### src/rtl/frame_assembler.sv
// Ping-pong frame assembler: gathers NUM_CH-word ADC bursts into two
// frame slots and streams complete frames downstream with valid/ready.
module frame_assembler #(
  parameter int NUM_CH         = 8,
  parameter int TIMEOUT_CYCLES = 64
) (
  input  logic        clk,
  input  logic        sresetn,
  input  logic [15:0] in_data,
  input  logic        in_valid,
  output logic [15:0] out_data,
  output logic [2:0]  out_chan,
  output logic        out_valid,
  output logic        out_last,
  input  logic        out_ready,
  output logic        overflow,
  input  logic        clr_ovf,
  output logic [7:0]  drop_count
);

  localparam int IW = (NUM_CH > 1) ? $clog2(NUM_CH) : 1;
  localparam int TW = $clog2(TIMEOUT_CYCLES + 1);
  localparam logic [IW-1:0] LAST = IW'(NUM_CH - 1);
  localparam logic [TW-1:0] TMO_LAST = TW'(TIMEOUT_CYCLES - 1);

  typedef enum logic [1:0] {
    W_IDLE = 2'd0,
    W_FILL = 2'd1,
    W_DROP = 2'd2
  } wstate_e;

  typedef enum logic {
    R_IDLE = 1'b0,
    R_SEND = 1'b1
  } rstate_e;

  wstate_e ws_q, ws_d;
  rstate_e rs_q, rs_d;

  logic          wr_slot_q, wr_slot_d;
  logic [IW-1:0] wr_idx_q, wr_idx_d;
  logic [TW-1:0] tmo_q, tmo_d;
  logic [1:0]    full_q, full_d;
  logic          rd_slot_q, rd_slot_d;
  logic [IW-1:0] rd_idx_q, rd_idx_d;
  logic          ovf_q, ovf_d;
  logic [7:0]    drop_q, drop_d;

  logic [15:0]   mem_q [2][NUM_CH];

  logic wr_en;
  logic wr_done;
  logic ev_ovf;
  logic ev_tmo;
  logic tmo_hit;
  logic rd_fire;
  logic rd_done;
  logic rd_avail;

  // Idle-gap watchdog fires on the last allowed quiet cycle of a burst
  always_comb begin
    tmo_hit = (ws_q != W_IDLE) && !in_valid && (tmo_q == TMO_LAST);
  end

  // Write FSM state register
  always_ff @(posedge clk or negedge sresetn) begin
    if (!sresetn) ws_q <= W_IDLE;
    else          ws_q <= ws_d;
  end

  // Write FSM next-state decision
  always_comb begin
    ws_d = ws_q;
    unique case (ws_q)
      W_IDLE: begin
        if (in_valid && (LAST != '0)) begin
          if (full_q[wr_slot_q]) ws_d = W_DROP;
          else                   ws_d = W_FILL;
        end
      end
      W_FILL, W_DROP: begin
        if (tmo_hit)                            ws_d = W_IDLE;
        else if (in_valid && wr_idx_q == LAST)  ws_d = W_IDLE;
      end
      default: ws_d = W_IDLE;
    endcase
  end

  // Write FSM outputs: slot index, gap counter and drop events
  always_comb begin
    wr_slot_d = wr_slot_q;
    wr_idx_d  = wr_idx_q;
    tmo_d     = tmo_q;
    wr_en     = 1'b0;
    wr_done   = 1'b0;
    ev_ovf    = 1'b0;
    ev_tmo    = 1'b0;
    unique case (ws_q)
      W_IDLE: begin
        tmo_d = '0;
        if (in_valid) begin
          wr_idx_d = (LAST == '0) ? '0 : IW'(1);
          if (full_q[wr_slot_q]) begin
            ev_ovf = 1'b1;
          end else begin
            wr_en   = 1'b1;
            wr_done = (LAST == '0);
          end
        end
      end
      W_FILL: begin
        if (in_valid) begin
          tmo_d = '0;
          wr_en = 1'b1;
          if (wr_idx_q == LAST) begin
            wr_done  = 1'b1;
            wr_idx_d = '0;
          end else begin
            wr_idx_d = wr_idx_q + IW'(1);
          end
        end else if (tmo_hit) begin
          tmo_d    = '0;
          wr_idx_d = '0;
          ev_tmo   = 1'b1;
        end else begin
          tmo_d = tmo_q + TW'(1);
        end
      end
      W_DROP: begin
        if (in_valid) begin
          tmo_d = '0;
          if (wr_idx_q == LAST) wr_idx_d = '0;
          else                  wr_idx_d = wr_idx_q + IW'(1);
        end else if (tmo_hit) begin
          tmo_d    = '0;
          wr_idx_d = '0;
        end else begin
          tmo_d = tmo_q + TW'(1);
        end
      end
      default: begin
        tmo_d    = '0;
        wr_idx_d = '0;
      end
    endcase
    if (wr_done) wr_slot_d = ~wr_slot_q;
  end

  // Read FSM state register
  always_ff @(posedge clk or negedge sresetn) begin
    if (!sresetn) rs_q <= R_IDLE;
    else          rs_q <= rs_d;
  end

  // A frame completing into the read slot this cycle is sent next cycle
  always_comb begin
    rd_fire  = (rs_q == R_SEND) && out_ready;
    rd_done  = rd_fire && (rd_idx_q == LAST);
    rd_avail = full_q[rd_slot_q] || (wr_done && (wr_slot_q == rd_slot_q));
  end

  // Read FSM next-state decision
  always_comb begin
    rs_d = rs_q;
    unique case (rs_q)
      R_IDLE:  if (rd_avail) rs_d = R_SEND;
      R_SEND:  if (rd_done)  rs_d = R_IDLE;
      default: rs_d = R_IDLE;
    endcase
  end

  // Read FSM outputs: word index and slot pointer advance on handshake
  always_comb begin
    rd_idx_d  = rd_idx_q;
    rd_slot_d = rd_slot_q;
    if (rd_fire) begin
      if (rd_done) begin
        rd_idx_d  = '0;
        rd_slot_d = ~rd_slot_q;
      end else begin
        rd_idx_d = rd_idx_q + IW'(1);
      end
    end
  end

  // Slot full flags: set by writer, cleared by reader, never same slot
  always_comb begin
    full_d = full_q;
    if (wr_done) full_d[wr_slot_q] = 1'b1;
    if (rd_done) full_d[rd_slot_q] = 1'b0;
  end

  // Sticky overflow and saturating drop counter
  always_comb begin
    ovf_d  = (ovf_q && !clr_ovf) || ev_ovf;
    drop_d = drop_q;
    if ((ev_ovf || ev_tmo) && (drop_q != 8'hFF)) drop_d = drop_q + 8'd1;
  end

  // Datapath and status registers
  always_ff @(posedge clk or negedge sresetn) begin
    if (!sresetn) begin
      wr_slot_q <= 1'b0;
      wr_idx_q  <= '0;
      tmo_q     <= '0;
      full_q    <= 2'b00;
      rd_slot_q <= 1'b0;
      rd_idx_q  <= '0;
      ovf_q     <= 1'b0;
      drop_q    <= 8'd0;
    end else begin
      wr_slot_q <= wr_slot_d;
      wr_idx_q  <= wr_idx_d;
      tmo_q     <= tmo_d;
      full_q    <= full_d;
      rd_slot_q <= rd_slot_d;
      rd_idx_q  <= rd_idx_d;
      ovf_q     <= ovf_d;
      drop_q    <= drop_d;
    end
  end

  // Frame storage, deliberately not reset
  always_ff @(posedge clk) begin
    if (wr_en) mem_q[wr_slot_q][wr_idx_q] <= in_data;
  end

  // Outputs are forced to zero whenever no word is presented
  always_comb begin
    out_valid  = (rs_q == R_SEND);
    out_data   = out_valid ? mem_q[rd_slot_q][rd_idx_q] : 16'h0000;
    out_chan   = out_valid ? 3'(rd_idx_q) : 3'd0;
    out_last   = out_valid && (rd_idx_q == LAST);
    overflow   = ovf_q;
    drop_count = drop_q;
  end

endmodule

### config.mk
export PLATFORM = ihp-sg13g2
export DESIGN_NAME = frame_assembler
export DESIGN_NICKNAME = d
export VERILOG_FILES = /design/src/rtl/frame_assembler.sv
export SDC_FILE = /design/constraint.sdc
export NUM_CORES = 1
export LEC_CHECK = 0
export BUFFER_PORTS_ARGS = -buffer_cell sg13g2_buf_2
export CAP_MARGIN = 20
export CELL_PAD_IN_SITES_DETAIL_PLACEMENT = 0
export CELL_PAD_IN_SITES_GLOBAL_PLACEMENT = 1
export CORE_ASPECT_RATIO = 0.7
export CORE_MARGIN = 24
export CORE_UTILIZATION = 54
export CTS_BUF_LIST = sg13g2_buf_2
export DETAILED_ROUTE_END_ITERATION = 8
export GPL_TIMING_DRIVEN = 0
export PLACE_DENSITY = 0.81
export SLEW_MARGIN = 40
export SYNTH_ARGS = -nofsm -noshare
export SYNTH_HDL_FRONTEND = slang
export SYNTH_SLANG_ARGS = --single-unit
### constraint.sdc
create_clock -name clk -period 1.47 [get_ports clk]
set_clock_uncertainty 0.15 [all_clocks]
set_input_delay 0.294 -clock clk [delete_from_list [all_inputs] [get_ports clk]]
set_output_delay 0.294 -clock clk [all_outputs]
set_load 0.02 [all_outputs]
Word-level counts from Yosys, hierarchy flattened
Memories as Yosys holds them, arrays and structs flattened.
Cells that the tools add are included.
{ "op_classes": {"addsub": 4, "reduce_logical": 23, "mux": 49, "order_cmp": 7, "n_eq_ne": 10, "bitwise": 8} }
{ "ops": {"columns": ["op", "n"], "rows": [
  ["128-bit two-way mux", 1],
  ["16-bit two-way mux", 4],
  ["16-bit binary-select mux with 3-bit select", 1],
  ["16-bit demux with 3-bit select", 1],
  ["1-bit two-way mux", 21],
  ["7-bit two-way mux", 3],
  ["3-bit two-way mux", 6],
  ["1-bit logical AND", 12],
  ["2-bit two-way mux", 6],
  ["8-bit by 1-bit adder with 8-bit output, second input constant", 1],
  ["4-bit greater-or-equal comparator, second input constant", 2],
  ["8-bit != test, second input constant", 1],
  ["3-bit inverter with 4-bit output", 2],
  ["7-bit by 1-bit adder with 7-bit output, second input constant", 1],
  ["7-bit by 6-bit equality test with 1-bit output, second input constant", 1],
  ["3-bit by 1-bit adder with 3-bit output, second input constant", 2],
  ["3-bit equality test, second input constant", 2],
  ["3-bit by 1-bit != test with 1-bit output, second input constant", 2],
  ["3-bit case mux with 2 select lines", 1],
  ["2-bit AND reduction", 3],
  ["1-bit by 2-bit < comparator with 1-bit output, second input constant", 2],
  ["4-bit by 1-bit < comparator with 1-bit output, second input constant", 1],
  ["1-bit case mux with 2 select lines", 2],
  ["2-bit case mux with 2 select lines", 1],
  ["other kinds (15)", 22]
]} }
{ "totals": {"out_inout_bits": 30, "ram_bits": 256, "mem_count": 1, "ff_bits": 29, "input_bits": 21} }
{ "mem_list": {"columns": ["name", "words", "word_bits", "rd", "rd_ports_with_merged_regs", "write_ports", "line", "rtl"], "rows": [
  ["mem_q", 2, 128, 1, 0, 1, "49", "logic [15:0] mem_q [2][NUM_CH];"]
]} }

Longest topological paths before layout
Gate-level depths: netlist of the first run.
{ "depth": {"ltp_word": 8, "ltp_mapped": 8, "depth_no_buf": 4} }

Least setup slack after synthesis of the first run
No wires, ideal clock.
{ "synth_timing": {"kind": "register to output", "startpoint": "register rd_idx_q[0]", "endpoint": "output out_data[10]", "slack_ns": 0.070, "arrival_ns": 0.956, "path_stages_with_launch": 8, "t_required_ns": 1.026, "cell_sequence": "dfrbpq_1 buf_2 buf_8 buf_2 mux2_1 nand2b_1 and4_1 a21oi_1"} }
{ "synth_via": {"elab_chain_len": 5} }
{ "synth_lines": {"columns": ["element", "line", "rtl"], "rows": [
  ["from (decl)", "45", "logic [IW-1:0] rd_idx_q, rd_idx_d;"],
  ["from (signal assigned)", "217", "rd_idx_q <= rd_idx_d;"],
  ["3-bit inverter with 4-bit output (not written as such)", "231", "out_data = out_valid ? mem_q[rd_slot_q][rd_idx_q] : 16'h0000;"],
  ["16-bit binary-select mux with 3-bit select", "231", null],
  ["16-bit two-way mux (not written as such) (2 in series)", "231", null],
  ["16-bit two-way mux", "231", null],
  ["to (decl)", "11", "output logic [15:0] out_data,"]
]} }
Every way passes these cells. The select of a mux whose other input is x is not followed.

Final worst setup path of the first run
{ "layout_timing": {"startpoint": "register rd_idx_q[0]", "endpoint": "output out_data[13]"} }
The elaborated chain is that of the path after synthesis.

==> results of run 1 <==
[worst max-delay path: stages (launching register included)]
cell and delay, ns:
dfrbpq_2 0.20, buf_8 0.08, buf_16 0.07, buf_16 0.07, buf_16 0.07, buf_16 0.07
mux2_1 0.17, a22oi_1 0.17, and3_1 0.16, a21oi_1 0.06, buf_2 0.12
[metrics by stage]
step           setup WS (ns)  TNS, ns  hold WS [ns]  total power, mW
2_1_floorplan        0.06979        0        0.1008            22.23
3_3_place_gp         -0.3795   -8.148        0.1131            24.65
3_5_place_dp         -0.8333   -49.11        0.1151            25.24
4_1_cts              -0.8008   -13.42       0.03178            30.13
5_1_grt              -0.9224   -17.53     0.0004659            31.89
6_report             -0.7586   -13.04       0.05877            30.64
[metal layers]
metal / wire length (um) / vias to the layer above / GRT usage (%)
Metal1: - / 4941 / -
Metal3: 29280 / 184 / 19.76
Metal2: 25210 / 4454 / 20.86
Metal5: 7 / - / 0
Metal4: 1583 / 2 / 0.4415
[synth_stat cells (all sizes together)]
library cell,n
nand3b,18
a21o,2
a221oi,1
and3,20
tiehi,1
nand2b,22
a21oi,27
dfrbpq,285
mux2,384
nand2,22
nor3,11
or4,3
xor2,2
inv,13
mux4,3
nor2b,8
nor4,4
nor2,19
and2,8
and4,17
xnor2,8
o21ai,12
or3,2
a22oi,16
buf,120
nand3,68
nand4,5
[cell type report]
class | instances | area, um^2 | share of cell area, %
plain buffers | 118 | 1809 | 5.687
clock buffers | 81 | 734.8 | 2.310
clock inverters | 34 | 192.3 | 0.6046
inverters | 13 | 96.16 | 0.3023
multi-input cells | 682 | 10230 | 32.17
flip-flops and latches | 285 | 13980 | 43.95
tie cells | 256 | 1858 | 5.841
repair buffers | 178 | 2907 | 9.138
[logic make-up (layout without fill, tap and decap cells)]
| group | Yosys count | after routing | share of synthesized area, % |
|---|---|---|---|
| simple gates | 227 | 227 | 8.972 |
| buf+inv | 133 | 424 | 5.958 |
| flops | 285 | 285 | 54.58 |
| xor+xnor | 10 | 10 | 0.5674 |
| compound gates | 58 | 58 | 2.218 |
| mux | 387 | 387 | 27.68 |
| other cells | 1 | 256 | 0.02837 |
[report_power, final]
part           internal [mW]  switching [mW]
Sequential              14.7            1.12
Combinational           6.80            4.87
Clock                   1.16            1.94
[worst min-delay path by stage]
stage | from | end | slack [ns] | depth (start not counted)
6_report | in_valid | drop_count[0] | 0.06 | 5
3_3_place_gp | tmo_q[6] | tmo_q[6] | 0.11 | 2
5_1_grt | in_valid | drop_count[0] | 0.0005 | 5
2_1_floorplan | tmo_q[6] | tmo_q[6] | 0.10 | 2
3_5_place_dp | tmo_q[6] | tmo_q[6] | 0.12 | 2
4_1_cts | in_valid | drop_count[0] | 0.03 | 5
[sequential cells by signal (all words and copies together) (netlist names)]
signal / cells
tmo_q: 7
out_valid: 1
rd_idx_q: 3
ws_q: 2
overflow: 1
full_q: 2
wr_slot_q: 1
wr_idx_q: 3
mem_q: 256
drop_count: 8
rd_slot_q: 1
[timing repair]
| item | 4_1_cts | 5_1_grt |
|---|---|---|
| pin swaps | 40 | 26 |
| gates resized for setup | 187 | 67 |
| setup buffers | 25 | 28 |
| hold endpoints to repair | 100 | 0 |
| endpoints found under the setup margin | 162 | 194 |
| hold buffers | 19 | 0 |
==> flow_summary_export.csv, run 1 <==
group,metric,value,unit
run_status,status,"complete, but fails checks",
power,p_leak,1143,nW
sta,worst_pin_slew,0.3079,ns
route,drt_iter0_drc,440,
hold_path,hold_class,"input port to flip-flop",
worst_setup_path,rr_endpoint,"mem_q[0][34]",
worst_setup_path,crit_fanout,8,
worst_setup_path,worstSetupStartpoint,"rd_idx_q[0]",
worst_setup_path,r2r-start,"wr_idx_q[2]",
global_routing,grt_antenna_before_repair,0,
logic_synthesis,yosys.area.top_type_share,54.58,%
sta,max_freq,0.4487,GHz
place,gp_congestion,0.4602,
logic_synthesis,synthCells,1101,
clock_tree,cts_sinks,285,
power,power_density,963.3,mW/mm^2
clock_tree,cts.clk_slew.worst_paths,0.06,ns
clock_tree,htree_levels,4,
sta,rsz0062_at_grt,"yes",
global_routing,grt_max_degree,17,
worst_setup_path,worst_setup_path_start_kind,"flip-flop",
clock_tree,cts_root_buf,"buf_2",
die,die_w,308.2,um
sta,slew_viol_final,0,
global_routing,grt_pass1_vias,10439,
layout,final_common_cell,"mux2_1",
layout,drive_gt1_share,19.06,%
route,drtAntennaViolNets,0,
logic_synthesis,ys_types,37,
die,boundaryPins,51,
logic_synthesis,ys_seq_elements,285,
worst_setup_path,timing.setup.critical_path_class,"flip-flop to primary output",
place,placed_cell_area,0.02829,mm^2
layout,num_antenna_cells,0,
logic_synthesis,synth_top_area_cell,"dfrbpq_1",
die,die_h,230.1,um
worst_setup_path,cp.required,1.03,ns
worst_setup_path,crit_arrival,1.78,ns
route,vias,9581,
logic_synthesis,seq_area_frac_synth,54.58,%
layout,fin_nets,1635,
worst_setup_path,cp-endpoint,"out_data[13]",
route,wirelength,56090,um
route,routedWlPerCell,34.05,um
sta,slew-limit-headroom,87.72,%
layout,mostFrequentLayoutCells,"mux2_1, dfrbpq_1, tiehi",
route,drc,0,
clock_tree,numCtsBuffers,80,
route,first_pass_iters,5,
place,io_buffers,34,
worst_setup_path,r2r_cells,10,
sta,drv_fanout,1,
sta,setup_viol,26,
route,vias_per_cell,5.817,
sta,min_period,2.229,ns
clock_tree,clockBufferDepth,3,
layout,finalInstanceArea,0.03181,mm^2
layout,final_cells,1647,
logic_synthesis,avgSynthCellArea,23.24,um^2
run,maxCapViolations,0,
worst_setup_path,crit_path_end_kind,"primary output",
sta,setup_slack,-0.7586,ns
sta,period_share,151.6,%
logic_synthesis,synth_area_leaders,"dfrbpq_1, mux2_1, nand3_1",
die,initial_core_util,55.45,%
global_routing,grt_usage,10.25,%
layout,area_delta_synth_final,24.33,%
clock_tree,clk_latency,0.51,ns
die,rows,47,
global_routing,grt-ovfl-total,0,
logic_synthesis,syn_area,0.02558,mm^2
layout,finish.utilization,68.95,%
die,n_tap_cell,0,
layout,fill_cells,2064,
logic_synthesis,ys_warn_count,1,
die,coreArea,0.04613,mm^2
place,place_inst,1465,
die,dieArea,0.07091,mm^2
place,hpwl,42590,um
run_status,violations,"fanout limit, setup timing",
power,ir_drop,0.009875,V
sta,hold_viol_final,0,
global_routing,grt_pass1_wl,80280,um
clock_tree,cts_tree,"done",
worst_setup_path,r2r_slack,-0.03,ns
Note: power is estimated with default switching activity, not from simulation.
==> inputs of run 2 (changes only) <==
--- a/config.mk
+++ b/config.mk
@@ -16,6 +16,7 @@
 export DETAILED_ROUTE_END_ITERATION = 8
 export GPL_TIMING_DRIVEN = 0
 export PLACE_DENSITY = 0.81
+export RECOVER_POWER = 100
 export SLEW_MARGIN = 40
 export SYNTH_ARGS = -nofsm -noshare
 export SYNTH_HDL_FRONTEND = slang
==> run 2 against run 1 <==
  * The flow still finishes with violations (fanout limit, setup timing)
  * Routed wire length about the same
  * Sequential cell count unchanged
  * Clock power is essentially flat
  * Largest cell class unchanged
  * Highest routed layer unchanged
==> flow_summary_export.csv, run 2 (synthesis results as in run 1) <==
group,metric,value,unit
global_routing,grt_pass1_wl,80280,um
die,boundaryPins,51,
run_status,status,"complete, but fails checks",
power,p_leak,1143,nW
route,wl_metal3,29280,um
sta,slew_viol_final,0,
power,p_int,22.70,mW
layout,mostFrequentLayoutCells,"mux2_1, dfrbpq_1, tiehi",
route,vias,9580,
layout,fin_nets,1635,
run,maxCapViolations,0,
hold_path,hold_class,"input port to flip-flop",
place,io_buffers,34,
clock_tree,clockBufferDepth,3,
sta,setup_viol,26,
hold_path,hp-start,"in_valid",
power,swShare,25.90,%
worst_setup_path,worstSetupStartpoint,"rd_idx_q[0]",
clock_tree,clk_latency,0.51,ns
global_routing,grt-ovfl-total,0,
route,first_pass_iters,5,
global_routing,grt_usage,10.25,%
layout,drive_gt1_share,19.00,%
worst_setup_path,critical-path-top-cell-by-count,"buf_16",
sta,worst_pin_slew,0.3079,ns
route,drt_iter0_drc,441,
worst_setup_path,cp.required,1.03,ns
die,n_tap_cell,0,
global_routing,grt_antenna_before_repair,0,
die,coreArea,0.04613,mm^2
power,ir_drop,0.009875,V
layout,num_antenna_cells,0,
clock_tree,htree_levels,4,
sta,whs,0.05877,ns
layout,largest_register,"mem_q",
worst_setup_path,crit_path_end_kind,"primary output",
sta,setup_tns,-13.04,ns
worst_setup_path,crit_arrival,1.78,ns
clock_tree,cts_sinks,285,
route,drtAntennaViolNets,0,
route,vias_per_cell,5.817,
sta,min_period,2.229,ns
sta,drv_fanout,1,
sta,rsz0062_at_grt,"yes",
die,rows,47,
clock_tree,cts_tree,"done",
die,die_h,230.1,um
sta,max_freq,0.4487,GHz
worst_setup_path,path_buf_inv,6,
power,seq_power_share,51.8,%
run_status,violations,"fanout limit, setup timing",
worst_setup_path,crit_fanout,8,
die,dieArea,0.07091,mm^2
route,routedWlPerCell,34.05,um
worst_setup_path,slowest_delay,0.20,ns
power,share_comb_of_total_power,38.1,%
route,metal2_length,25210,um
sta,period_share,151.6,%
clock_tree,cts_root_buf,"buf_2",
sta,setup_slack,-0.7585,ns
worst_setup_path,timing.setup.critical_path_class,"flip-flop to primary output",
route,wirelength,56090,um
clock_tree,numCtsBuffers,80,
die,die_w,308.2,um
layout,area_delta_synth_final,24.33,%
worst_setup_path,worst_setup_path_start_kind,"flip-flop",
power,clkPwrFrac,10.1,%
route,metal4_length,1583,um
global_routing,grt_max_degree,17,
clock_tree,cts.clk_slew.worst_paths,0.06,ns
route,drc,0,
sta,slew-limit-headroom,87.72,%
power,power_density,963.4,mW/mm^2
global_routing,grt_pass1_vias,10439,
sta,hold_viol_final,0,
worst_setup_path,cp_top_family,"buffers and inverters",
power,power.switching,7.936,mW
place,gp_congestion,0.4602,
layout,final_common_cell,"mux2_1",
worst_setup_path,r2r-start,"wr_idx_q[2]",
worst_setup_path,worstPathCellList,"buf_8 > buf_16 > buf_16 > buf_16 > buf_16 > mux2_1 > a22oi_1 > and3_1 > a21oi_1 > buf_2",
layout,largest_register_ff_count,256,
place,hpwl,42590,um
die,initial_core_util,55.45,%
worst_setup_path,crit_slowest_cell,"dfrbpq_2",
## run 2: cell types whose count changed in the layout (fill, tap and decap cells not counted)
cell,before,now
buf_2,139,138
buf_1,98,99
## run 2: worst register-to-register path, stage by stage (launching register included)
cell and delay [ns]:
dfrbpq_2 0.23, nand3b_1 0.10, buf_2 0.11, nor3_2 0.11, buf_1 0.10, buf_1 0.07, and2_2 0.12, buf_8 0.09
buf_16 0.07, buf_16 0.07, mux2_1 0.16
## run 2: through the flow
step           setup slack (ns)  util, %  cell area [um^2]  power (mW)  instances
3_5_place_dp            -0.8333    61.31             28290       25.24       1465
2_1_floorplan           0.06979        -             27430       22.23       1356
4_1_cts                 -0.8008    67.14             30980       30.13       1623
6_report                -0.7585    68.94             31810       30.64       1647
3_3_place_gp            -0.3795    60.13             27740       24.65       1390
5_1_grt                 -0.9224    68.94             31810       31.89       1647
## run 2: layout make-up
| cell class | instances | area, um^2 |
|---|---|---|
| fillers | 2065 | 14330 |
| tie cells | 256 | 1858 |
| plain buffers | 118 | 1809 |
| clock inverters | 34 | 192.3 |
| flip-flops and latches | 285 | 13980 |
| inverters | 13 | 96.16 |
| multi-input cells | 682 | 10230 |
| clock buffers | 81 | 734.8 |
| repair buffers | 178 | 2905 |
## run 2: repair_timing
action,4_1_cts,5_1_grt
gates resized for setup,187,67
setup buffers,25,28
endpoints found under the setup margin,162,194
hold endpoints to repair,100,0
pin swaps,40,26
hold buffers,19,0
## run 2: worst paths after layout
path | cells past startpoint | slack, ns | endpoint
worst max-delay path | 10 | -0.76 | out_data[13]
worst min-delay path | 5 | 0.06 | drop_count[0]
worst max register to register | 10 | -0.03 | mem_q[0][34]
worst min register to register | 2 | 0.13 | tmo_q[6]
max in group asynchronous | 4 | 0.33 | tmo_q[3]
min in group asynchronous | 2 | 0.29 | overflow
## run 2: power groups by stage
| stage | clock [mW] | sequential, mW | combinational (mW) |
|---|---|---|---|
| finish | 3.10 | 15.9 | 11.7 |
| global route | 3.44 | 16.1 | 12.4 |
| CTS | 3.09 | 15.8 | 11.2 |
| detailed placement | 0 | 16.0 | 9.24 |
| global placement | 0 | 15.9 | 8.75 |
| floorplan | 0 | 15.6 | 6.61 |
## run 2: routing by layer
metal	GRT usage (%)	part of all wire, %	up-vias
Metal1	-	-	4941
Metal4	0.4415	2.8	2
Metal5	0	0.012	-
Metal2	20.86	45	4453
Metal3	19.76	52	184
==> inputs of run 3 (changes only) <==
--- a/config.mk
+++ b/config.mk
@@ -8,14 +8,14 @@
 export BUFFER_PORTS_ARGS = -buffer_cell sg13g2_buf_2
 export CAP_MARGIN = 20
 export CELL_PAD_IN_SITES_DETAIL_PLACEMENT = 0
-export CELL_PAD_IN_SITES_GLOBAL_PLACEMENT = 1
+export CELL_PAD_IN_SITES_GLOBAL_PLACEMENT = 2
 export CORE_ASPECT_RATIO = 0.7
 export CORE_MARGIN = 24
-export CORE_UTILIZATION = 54
+export CORE_UTILIZATION = 47
 export CTS_BUF_LIST = sg13g2_buf_2
 export DETAILED_ROUTE_END_ITERATION = 8
 export GPL_TIMING_DRIVEN = 0
-export PLACE_DENSITY = 0.81
+export PLACE_DENSITY = 0.8
 export RECOVER_POWER = 100
 export SLEW_MARGIN = 40
 export SYNTH_ARGS = -nofsm -noshare
==> run 3 against run 2 <==
  * The run still ends with fanout limit, setup timing unresolved
  * Routed wire length rose by 5.5%
  * Final area rose by 0.43%
  * Clock-buffer cell count rose by 16
  * Worst setup slack got worse by 0.087 ns
  * Clock power rose by 10%
  * Sequential cell count did not move
  * Non-clock buffer count did not move
  * Sequential power barely moved
  * Final cell count rose by 0.55%
  * First-iteration DRC count fell by 13%
  * Die area rose by 12%
==> flow_summary_export.csv, run 3 (synthesis results as in run 1) <==
group,metric,value,unit
worst_setup_path,cp.required,1.03,ns
sta,slew_viol_final,0,
worst_setup_path,r2r-start,"ws_q[1]",
layout,fin_nets,1639,
sta,setup_slack,-0.8452,ns
clock_tree,cts.clk_slew.worst_paths,0.07,ns
global_routing,grt_antenna_before_repair,0,
sta,whs,0.1332,ns
worst_setup_path,rr_endpoint,"mem_q[0][127]",
layout,mostFrequentLayoutCells,"mux2_1, dfrbpq_1, tiehi",
layout,finalInstanceArea,0.03194,mm^2
worst_setup_path,crit_arrival,1.87,ns
global_routing,grt_pass1_wl,84660,um
global_routing,grt_max_degree,17,
route,drc,0,
sta,slew-limit-headroom,86.90,%
power,power_density,982.0,mW/mm^2
clock_tree,clockBufferDepth,3,
route,routedWlPerCell,35.74,um
route,drt_iter0_drc,382,
layout,num_antenna_cells,0,
die,die_h,243.2,um
worst_setup_path,critical-path-top-cell-by-count,"buf_16",
worst_setup_path,r2r_slack,0.02,ns
die,n_tap_cell,0,
sta,setup_viol,20,
route,vias,9514,
place,hpwl,45260,um
die,rows,50,
sta,worst_pin_slew,0.3286,ns
layout,finish.utilization,60.71,%
sta,max_freq,0.4319,GHz
global_routing,grt-ovfl-total,0,
worst_setup_path,worst_setup_path_start_kind,"flip-flop",
layout,area_delta_synth_final,24.86,%
power,ir_drop,0.01494,V
hold_path,hold_class,"flip-flop to flip-flop",
layout,final_common_cell,"mux2_1",
worst_setup_path,cp-endpoint,"out_data[12]",
sta,setup_tns,-14.43,ns
worst_setup_path,worstSetupStartpoint,"rd_idx_q[0]",
layout,largest_register,"mem_q",
die,coreArea,0.05262,mm^2
worst_setup_path,crit_fanout,8,
worst_setup_path,crit_slowest_cell,"dfrbpq_2",
sta,drv_fanout,1,
clock_tree,numCtsBuffers,84,
sta,hold_viol_final,0,
run_status,violations,"fanout limit, setup timing",
worst_setup_path,worstPathCellList,"buf_8 > buf_16 > buf_16 > buf_16 > buf_16 > mux2_1 > a22oi_1 > and3_1 > a21oi_2 > buf_8",
sta,period_share,157.5,%
die,initial_core_util,48.62,%
place,io_buffers,34,
place,placed_cell_area,0.02829,mm^2
die,boundaryPins,51,
clock_tree,cts_tree,"done",
route,vias_per_cell,5.745,
clock_tree,clk_latency,0.55,ns
worst_setup_path,r2r_cells,6,
clock_tree,cts_root_buf,"buf_2",
route,first_pass_iters,4,
run_status,status,"complete, but fails checks",
die,dieArea,0.07949,mm^2
die,die_w,326.9,um
run,maxCapViolations,0,
global_routing,grt_usage,9.775,%
global_routing,grt_pass1_vias,10560,
place,post-place-ws,-0.8745,ns
worst_setup_path,slowest_delay,0.21,ns
layout,drive_gt1_share,20.83,%
sta,min_period,2.315,ns
place,gp_congestion,0.4787,
route,wirelength,59190,um
power,p_leak,1524,nW
clock_tree,htree_levels,4,
worst_setup_path,crit_path_end_kind,"primary output",
worst_setup_path,timing.setup.critical_path_class,"flip-flop to primary output",
clock_tree,cts_sinks,285,
layout,largest_register_ff_count,256,
route,drtAntennaViolNets,0,
sta,rsz0062_at_grt,"yes",
## run 3: cell count changes in the layout (fill, tap and decap cells not counted), moves of 3 or more
cell and delta:
a21oi_1 -3, buf_8 +18, buf_2 +17, buf_16 -8
nand2b_2 +3, inv_1 -4, nand2b_1 -3, a21oi_2 +3
inv_2 -3, buf_1 -11
## run 3: worst min-delay path by stage
stage,slack (ns),cells past startpoint,from,end
finish,0.13,2,tmo_q[6],tmo_q[6]
global route,0.03,3,clr_ovf,overflow
CTS,0.1,6,in_valid,mem_q[1][63]
detailed placement,0.12,2,tmo_q[6],tmo_q[6]
global placement,0.11,2,tmo_q[6],tmo_q[6]
floorplan,0.10,2,tmo_q[6],tmo_q[6]
## run 3: layout make-up
class	count	area, um^2
fillers	2612	20680
flip-flops and latches	285	13980
multi-input cells	682	10260
repair buffers	177	2903
tie cells	256	1858
plain buffers	119	1804
clock buffers	97	880.0
clock inverters	27	148.8
inverters	13	103.4
## run 3: critical path, delay by kind of cell (launching register included)
kind / cells / cell delay [ns]
AND/OR/NAND/NOR: 1 / 0.18
multiplexers: 1 / 0.18
AO/OA/AOI/OAI: 2 / 0.26
buffers and inverters: 6 / 0.48
flip-flops: 1 / 0.21
## run 3: layer usage
metal	track usage, %	up-vias	share of wire, %	wire, um
Metal1	-	4961	-	-
Metal2	19.64	4448	44	26300
Metal3	19.22	103	54	32100
Metal4	0.05978	2	1.1	632
Metal5	0.09006	-	0.26	154
## run 3: report_power, final
part           total (mW)  internal, mW  switching, mW
Clock                3.42          1.34           2.08
Combinational        12.1          7.08           5.03
Sequential           15.8          14.7           1.10
Total                31.4          23.2           8.20
## run 3: repair_timing
action                                  CTS  global route
endpoints found under the setup margin  155           194
endpoints found under the hold margin   106             0
resized for setup                       202            71
hold buffers                             20             0
setup buffers                            29            19
pin swaps                                40            34
## run 3: stage by stage
step | power (mW) | cells
final | 31.37 | 1656
after global routing | 32.70 | 1656
after CTS | 30.70 | 1639
after detailed placement | 25.38 | 1466
after global placement | 24.82 | 1390
after floorplan | 22.23 | 1356
